### src/rtl/dct_pipe_ctrl_pkg.sv
// dct_pipe_ctrl_pkg: state codes, row tag width and counter-width helper for the DCT controller
package dct_pipe_ctrl_pkg;
  localparam int ROW_W = 3;
  typedef enum logic [1:0] {IDLE = 2'd0, RUN = 2'd1, DRAIN = 2'd2} state_t;
  function automatic int cnt_w(input int depth);
    return $clog2(depth + 1);
  endfunction
endpackage

### src/rtl/dct_pipe_ctrl_valid_sr.sv
// dct_valid_sr: LAT-deep shift of {valid, row tag} with synchronous clear
module dct_valid_sr #(
  parameter int LAT = 4,
  parameter int W = 3
) (
  input  logic           clk,
  input  logic           clr,
  input  logic           in_v,
  input  logic [W-1:0]   in_tag,
  output logic [LAT-1:0] vld,
  output logic [W-1:0]   out_tag
);
  logic [W-1:0] tag [LAT];
  always_ff @(posedge clk) begin
    if (clr) begin
      vld <= '0;
      for (int i = 0; i < LAT; i++) tag[i] <= '0;
    end else begin
      vld[0] <= in_v;
      tag[0] <= in_tag;
      for (int i = 1; i < LAT; i++) begin
        vld[i] <= vld[i-1];
        tag[i] <= tag[i-1];
      end
    end
  end
  assign out_tag = tag[LAT-1];
endmodule

### src/rtl/dct_pipe_ctrl.sv
// dct_pipe_ctrl: row sequencer for the free-running 8-point DCT pipeline with FIFO credit flow control.
// Define DCT_CTRL_STATS_EN to build the saturating row/stall counters.
module dct_pipe_ctrl
  import dct_pipe_ctrl_pkg::*;
#(
  parameter int LAT = 4,
  parameter int FIFO_DEPTH = 8,
  parameter int ROWS = 8
) (
  input  logic             clk,
  input  logic             reset,
  input  logic             en,
  input  logic             flush,
  input  logic             in_valid,
  output logic             in_ready,
  output logic             pipe_load,
  output logic [ROW_W-1:0] load_row,
  output logic             fifo_wr,
  output logic [ROW_W-1:0] fifo_wr_row,
  output logic             fifo_wr_last,
  output logic             out_valid,
  input  logic             out_ready,
  output logic             fifo_rd,
  output logic             busy,
  output logic [1:0]       state_o,
  output logic [31:0]      stat_rows,
  output logic [31:0]      stat_stall
);
  localparam int CW = cnt_w(FIFO_DEPTH);
  state_t state, state_nx;
  logic [CW-1:0] credit, fifo_cnt;
  logic [ROW_W-1:0] row;
  logic [LAT-1:0] vld;
  always_ff @(posedge clk) state <= reset ? IDLE : state_nx;
  always_comb begin
    state_nx = state == IDLE  ? (en ? RUN : IDLE) :
               state == RUN   ? (flush || !en ? DRAIN : RUN) :
               state == DRAIN ? (!(|vld) && fifo_cnt == '0 ? IDLE : DRAIN) : IDLE;
  end
  always_comb begin
    in_ready = state == RUN && credit != '0;
    busy = state != IDLE || |vld || fifo_cnt != '0;
    state_o = state;
  end
  assign pipe_load = in_valid & in_ready;
  assign load_row = row;
  assign out_valid = fifo_cnt != '0;
  assign fifo_rd = out_valid & out_ready;
  assign fifo_wr = vld[LAT-1];
  assign fifo_wr_last = fifo_wr && fifo_wr_row == ROW_W'(ROWS - 1);
  // The row counter is held at zero while idle, so any partial block restarts at row 0.
  always_ff @(posedge clk) begin
    if (reset) begin
      credit <= CW'(FIFO_DEPTH);
      fifo_cnt <= '0;
      row <= '0;
    end else begin
      credit <= credit + CW'(fifo_rd) - CW'(pipe_load);
      fifo_cnt <= fifo_cnt + CW'(fifo_wr) - CW'(fifo_rd);
      row <= state == IDLE ? '0 : pipe_load ? (row == ROW_W'(ROWS - 1) ? '0 : row + 1'b1) : row;
    end
  end
  dct_valid_sr #(.LAT(LAT), .W(ROW_W)) u_sr (
    .clk(clk),
    .clr(reset),
    .in_v(pipe_load),
    .in_tag(row),
    .vld(vld),
    .out_tag(fifo_wr_row)
  );
  always_ff @(posedge clk) if (!reset) assert (32'(credit) + $countones(vld) + 32'(fifo_cnt) == FIFO_DEPTH);
`ifdef DCT_CTRL_STATS_EN
  always_ff @(posedge clk) begin
    if (reset) begin
      stat_rows <= '0;
      stat_stall <= '0;
    end else begin
      if (pipe_load && !(&stat_rows)) stat_rows <= stat_rows + 1'b1;
      if (state == RUN && in_valid && !in_ready && !(&stat_stall)) stat_stall <= stat_stall + 1'b1;
    end
  end
`else
  assign stat_rows = '0;
  assign stat_stall = '0;
`endif
endmodule

### config.mk
export PLATFORM = asap7
export DESIGN_NAME = dct_pipe_ctrl
export DESIGN_NICKNAME = d
export VERILOG_FILES = /design/src/rtl/dct_pipe_ctrl_pkg.sv /design/src/rtl/dct_pipe_ctrl_valid_sr.sv /design/src/rtl/dct_pipe_ctrl.sv
export SDC_FILE = /design/constraint.sdc
export NUM_CORES = 1
export LEC_CHECK = 0
export ABC_AREA = 0
export BUFFER_PORTS_ARGS = -buffer_cell BUFx2_ASAP7_75t_R
export CAP_MARGIN = 20
export CORE_ASPECT_RATIO = 2
export CORE_UTILIZATION = 47
export CORNER = TC
export CTS_CLUSTER_SIZE = 25
export DETAILED_ROUTE_END_ITERATION = 7
export GPL_TIMING_DRIVEN = 1
export MAX_ROUTING_LAYER = M5
export PLACE_DENSITY = 0.81
export SLEW_MARGIN = 30
export SYNTH_ARGS = -nofsm -noshare
export SYNTH_HDL_FRONTEND = slang
export SYNTH_SLANG_ARGS = --single-unit
### constraint.sdc
# times in ps, capacitances in fF
create_clock -name clk -period 405 [get_ports clk]
set_input_delay 40.5 -clock clk [delete_from_list [all_inputs] [get_ports clk]]
set_output_delay 40.5 -clock clk [all_outputs]
set_load 1 [all_outputs]
==> results of run 1 <==
logic make-up after synthesis:
kind of cell | after synthesis
AND/OR/NAND/NOR | 53
adder cells (fa/ha/maj) | 2
buffers and inverters | 85
AO/OA/AOI/OAI | 9
other | 1
flip-flops | 29
XOR/XNOR | 9
worst min-delay path by stage:
stage                                endpoint  slack, ps
floorplan              u_sr.vld[2]$_SDFF_PP0_         49
global route            state_o[0]$_SDFF_PP0_         15
global placement    u_sr.tag[1][2]$_SDFF_PP0_         49
detailed placement  u_sr.tag[2][0]$_SDFF_PP0_         50
finish                  state_o[0]$_SDFF_PP0_         18
CTS                     state_o[0]$_SDFF_PP0_         17
stage by stage:
| step | instances | setup slack, ps | hold WS (ps) |
|---|---|---|---|
| finish | 283 | 75.05 | 18.34 |
| global route | 283 | 65.41 | 15.07 |
| CTS | 283 | 73.00 | 16.90 |
| detailed placement | 275 | 69.89 | 49.57 |
| global placement | 275 | 73.20 | 49.03 |
| floorplan | 251 | 83.35 | 48.52 |
sequential cells by signal (all words and copies together), names as in the netlist:
name      cells
state_o       2
credit        4
load_row      3
fifo_cnt      4
u_sr.vld      4
u_sr.tag     12
cell usage in the layout (no fill, tap or decap):
cell	netlist	layout
TIELOx1	1	64
DFFHQNx1	29	29
BUFx2	66	26
INVx1	18	18
NOR2x1	18	18
AND2x2	8	8
XNOR2x2	6	6
NAND2x1	5	5
OR3x1	5	5
OR4x1	4	4
AND4x1	3	3
AND3x1	3	3
AO21x1	3	3
XNOR2x1	2	2
AND3x2	2	2
AOI21x1	2	2
OAI21x1	2	2
OA21x2	2	2
FAx1	2	2
BUFx10	0	2
OR3x2	1	1
INVx4	1	1
AND4x2	1	1
NOR2x2	1	1
OR2x2	1	1
AND5x1	1	1
XOR2x1	1	1
power by group through the flow:
stage / clock (mW) / combinational (mW) / sequential [mW]
6_report: 0.0644 / 0.0921 / 0.111
3_3_place_gp: 0 / 0.0919 / 0.115
5_1_grt: 0.0673 / 0.0971 / 0.112
3_5_place_dp: 0 / 0.0924 / 0.115
2_1_floorplan: 0 / 0.0908 / 0.114
4_1_cts: 0.0654 / 0.0926 / 0.112
cell type report:
type,count,area (um^2)
Fill cell,264,20.70
Sequential cell,29,8.456
Multi-Input combinational cell,73,7.727
Tie cell,64,2.799
Tap cell,70,2.041
Timing Repair Buffer,20,1.458
Inverter,19,0.8748
Clock buffer,8,0.8456
critical path, cell delays in order, from the launching register on:
cell and delay, ps:
DFFHQNx1 74, AND4x2 53, NOR2x2 24, XNOR2x1 29, OR2x2 30, FAx1 24, XNOR2x2 41, XNOR2x2 28
AND2x2 19
per-layer routing:
| layer | global-route usage | vias to the layer above | routed length, um |
|---|---|---|---|
| M1 | - | 492 | - |
| M2 | 0.09482 | 571 | 107 |
| M3 | 0.09741 | 101 | 144 |
| M4 | 0.03913 | 30 | 56 |
| M5 | 0.03138 | 0 | 26 |
| M6 | - | 0 | 0 |
| M7 | - | - | 0 |
cell usage after synthesis:
library cell and count:
INVx1 18, AO21x1 3, AOI21x1 2, AND2x2 8, AND3x1 3, OR3x1 5
XOR2x1 1, OR3x2 1, AND5x1 1, NOR2x2 1, FAx1 2, XNOR2x1 2
OR4x1 4, TIELOx1 1, AND4x1 3, NOR2x1 18, OAI21x1 2, OR2x2 1
INVx4 1, XNOR2x2 6, OA21x2 2, NAND2x1 5, AND3x2 2, AND4x2 1
BUFx2 66, DFFHQNx1 29
==> results.yml, run 1 <==
setup_path:
  crit_type: "reg2reg"
  worstRegToRegCells: 8
  required_ps: 447
  cp-end-kind: "flop"
  cp_data_arrival_time_ps: 371
  worstSetupEndpoint: "fifo_cnt[2]$_SDFF_PP0_"
  r2r-start: "fifo_cnt[0]$_SDFF_PP0_"
  cp-start-kind: "flop"
  critical_path.max_fanout: 6
  r2r_slack_ps: 75
  r2r_end: "fifo_cnt[2]$_SDFF_PP0_"
  startpoint: "fifo_cnt[0]$_SDFF_PP0_"
synthesis:
  synthDistinctLibCells: 26
  synth_top_cell_area_share: 0.3859
  syn-mean-instance-area_um2: 0.1166
  synth_compound_area_frac: 0.04258
  synthAdderAreaFrac: 0.01863
  yosys.area_share.xor_xnor: 0.06786
  ys_ff_latch: 29
  netlist_instances: 188
  synth_comb_area_leader: "buffers and inverters"
  synth_warnings: 1
  synth_area_leaders: "DFFHQNx1 (39%), BUFx2 (22%), NOR2x1 (7.2%), XNOR2x2 (4.4%), INVx1 (3.6%)"
  synth_simple_gate_area_share: 0.2236
  syn_area_um2: 21.91
  synth_area_leader_cell: "DFFHQNx1"
  ys_seq_area_frac: 0.3859
power:
  switching_power_mw: 0.08070
  power_density_nw_per_um2: 11070
  power.leakage_nw: 17.09
  comb_power_share: 0.344
  p_sw_frac: 0.3013
  clockPowerShare: 0.240
  finalPower_mw: 0.2678
  ir_drop_v: 0.003293
  p_int_mw: 0.1871
  p_seq_frac: 0.416
clock_network:
  postCtsSetupBuffers: 0
  post_cts_resize_count: 0
  cts_inserted_buffers: 5
  cts_tree: "done"
  hold_buffers: 0
  cts_max_level: 2
  root_buffer: "BUFx2"
  clk_pin_slew_worst_paths_ps: 29
  clock_latency_ps: 49
  clockBufferDepth: 2
  clock-sinks: 29
global_route:
  overflow: 0
  grt_pass1_wl_um: 527
  grt_max_degree: 19
  grt_use_total: 0.06882
  grt_pass1_vias: 1362
timing:
  finalCritPeriodShare: 0.8147
  max-slew-margin-rel: 0.7118
  timing.setup.tns_ps: 0
  period_minus_slack_ps: 330.0
  setup_viol: 0
  hold_violations: 0
  rsz0062_at_grt: "no"
  slew_violations: 0
  worstMarginPinSlew_ps: 92.21
  fin_skew_ps: 3.860
  max_freq_mhz: 3031
finish:
  n_antenna_cell: 0
  syn2layout_area_growth_pct: 10.44
  fin_area_um2: 24.20
  fin_nets: 220
  layout-drive-gt1-share: 0.2394
  post-route-util: 0.5390
placement:
  gp_congestion: 0.5626
  placed_area_um2: 23.36
  dp_hpwl_um: 288.3
  port_buffers: 20
drt:
  vias: 1194
  drc: 0
  dr.first_iter.drc_count: 29
  routedWlPerCell_um: 1.184
  ant_nets: 0
  viasPerCell: 4.219
  routed_wl_um: 335
  drt_pass1_iterations: 2
min_path:
  hp-class: "in2reg"
  hold-path-cell-count: 3
  worstHoldStart: "flush"
floorplan:
  rows: 35
  initial_core_util: 0.4880
  io_pins: 85
  dieArea_um2: 79.59
  core-area_um2: 44.91
  dieWidth_um: 6.828
  die_h_um: 11.66
flow_run:
  maxCapViolations: 0
status:
  status: "finished clean"
Note: power is estimated with default switching activity, not from simulation.
==> run 2, diff against run 1 <==
- CORE_UTILIZATION: 47 -> 43
- PLACE_DENSITY: 0.81 -> 0.78
- clock period: 405 -> 280 ps (I/O delays scaled with it)
==> results.yml, run 2 (synthesized netlist as in run 1, its figures left out) <==
status:
  status: "complete, but fails checks"
  failed_checks: "negative setup slack"
clock_network:
  clock-sinks: 29
  root_buffer: "BUFx2"
  clockBufferDepth: 2
  cts_max_level: 2
  hold_buffers: 0
  clk_pin_slew_worst_paths_ps: 28
  cts_tree: "done"
  clock_latency_ps: 49
  cts_inserted_buffers: 5
floorplan:
  initial_core_util: 0.4415
  rows: 37
  io_pins: 85
  die_h_um: 12.09
  dieArea_um2: 85.23
  dieWidth_um: 7.047
  core-area_um2: 49.63
setup_path:
  required_ps: 318
  crit_type: "reg2reg"
  r2r_slack_ps: -15
  critical_path.max_fanout: 2
  cp-end-kind: "flop"
  cp-start-kind: "flop"
  cp_data_arrival_time_ps: 332
drt:
  drc: 0
  routed_wl_um: 361
  wl_m2_um: 115
  wl_m3_um: 172
  routedWlPerCell_um: 1.168
  ant_nets: 0
  dr.first_iter.drc_count: 38
  highest_layer: "M5"
  vias: 1360
  dr_wl_m4_um: 24
  drt_pass1_iterations: 2
  viasPerCell: 4.401
power:
  power_density_nw_per_um2: 16530
  p_seq_frac: 0.348
  ir_drop_v: 0.008793
  power.leakage_nw: 20.48
  comb_power_share: 0.441
  switching_power_mw: 0.1284
  p_int_mw: 0.3084
  p_sw_frac: 0.2939
  clockPowerShare: 0.212
timing:
  rsz0062_at_grt: "yes"
  period_minus_slack_ps: 294.9
  hold_violations: 0
  fin_skew_ps: 3.570
  finalCritPeriodShare: 1.053
  max_freq_mhz: 3391
  worstMarginPinSlew_ps: 95.68
  max-slew-margin-rel: 0.7010
  setup_viol: 3
  fin_ws_ps: -14.89
  slew_violations: 0
  holdWs_ps: 4.089
finish:
  syn2layout_area_growth_pct: 20.62
  final_cell_mix: "TIELOx1 (64), DFFHQNx1 (29), BUFx2 (25)"
  multi_input_area_um2: 7.902
  n_antenna_cell: 0
  layout-drive-gt1-share: 0.3149
  layout_commonest_cell: "TIELOx1"
  regArea_um2: 8.456
  fillCellCount: 261
  fin_nets: 242
  largest_reg_flops: 12
  regMostFlops: "u_sr.tag"
placement:
  dp_hpwl_um: 283.9
  dpl_worst_slack_ps: -22.58
  port_buffers: 20
  gp_congestion: 0.5702
global_route:
  grt_use_total: 0.06570
  overflow: 0
  grt_max_degree: 19
  grt_pass1_wl_um: 564
  grt_pass1_vias: 1403
min_path:
  hp-class: "in2reg"
flow_run:
  maxCapViolations: 0
-- run 2: timing repair --
action	4_1_cts	5_1_grt
pin swaps	3	2
setup buffers	3	2
endpoints found under the setup margin	3	3
resized for setup	2	0
-- run 2: worst max-delay path, cell delays in order, from the launching register on --
cell,delay (ps)
DFFHQNx1,57
AND4x1,24
OR3x2,41
INVx4,10
XNOR2x1,24
NAND2x1,14
FAx1,25
XNOR2x2,41
XNOR2x2,28
AND2x2,19
-- run 2: power groups by stage --
stage	registers [mW]	clock network [mW]	logic, mW
global route	0.153	0.0970	0.200
CTS	0.152	0.0937	0.185
floorplan	0.165	0	0.131
finish	0.152	0.0925	0.192
global placement	0.157	0	0.173
detailed placement	0.158	0	0.174
-- run 2: layout make-up --
cell class,instances,share of cell area
Sequential cell,29,0.3199
Multi-Input combinational cell,73,0.2990
Timing Repair Buffer,42,0.1285
Tie cell,64,0.1059
Tap cell,74,0.08163
Inverter,19,0.03309
Clock buffer,8,0.03199
-- run 2: per-stage QoR --
stage                     TNS (ps)  power (mW)    util  instances  area [um^2]
after global placement      -26.46      0.3300  0.5029        296        24.96
after global routing        -57.80      0.4498  0.5326        309        26.43
after detailed placement    -35.15      0.3322  0.5029        296        24.96
after CTS                   -34.97      0.4310  0.5291        307        26.26
final                       -32.15      0.4368  0.5326        309        26.43
after floorplan             -80.97      0.2959       -        251        24.67
-- run 2: layer usage --
metal | GRT usage | up-vias
M7 | - | -
M6 | - | 0
M2 | 0.08896 | 658
M3 | 0.09663 | 98
M1 | - | 536
M5 | 0.03904 | 0
M4 | 0.02494 | 68
-- run 2: path summary, 6_finish.rpt --
path	from	endpoint	cells past startpoint
setup reg to reg	credit[1]$_SDFF_PP0_	credit[2]$_SDFF_PP0_	9
setup / recovery	credit[1]$_SDFF_PP0_	credit[2]$_SDFF_PP0_	9
hold reg to reg	u_sr.tag[1][1]$_SDFF_PP0_	u_sr.tag[2][1]$_SDFF_PP0_	1
hold / removal	flush	state_o[0]$_SDFF_PP0_	3
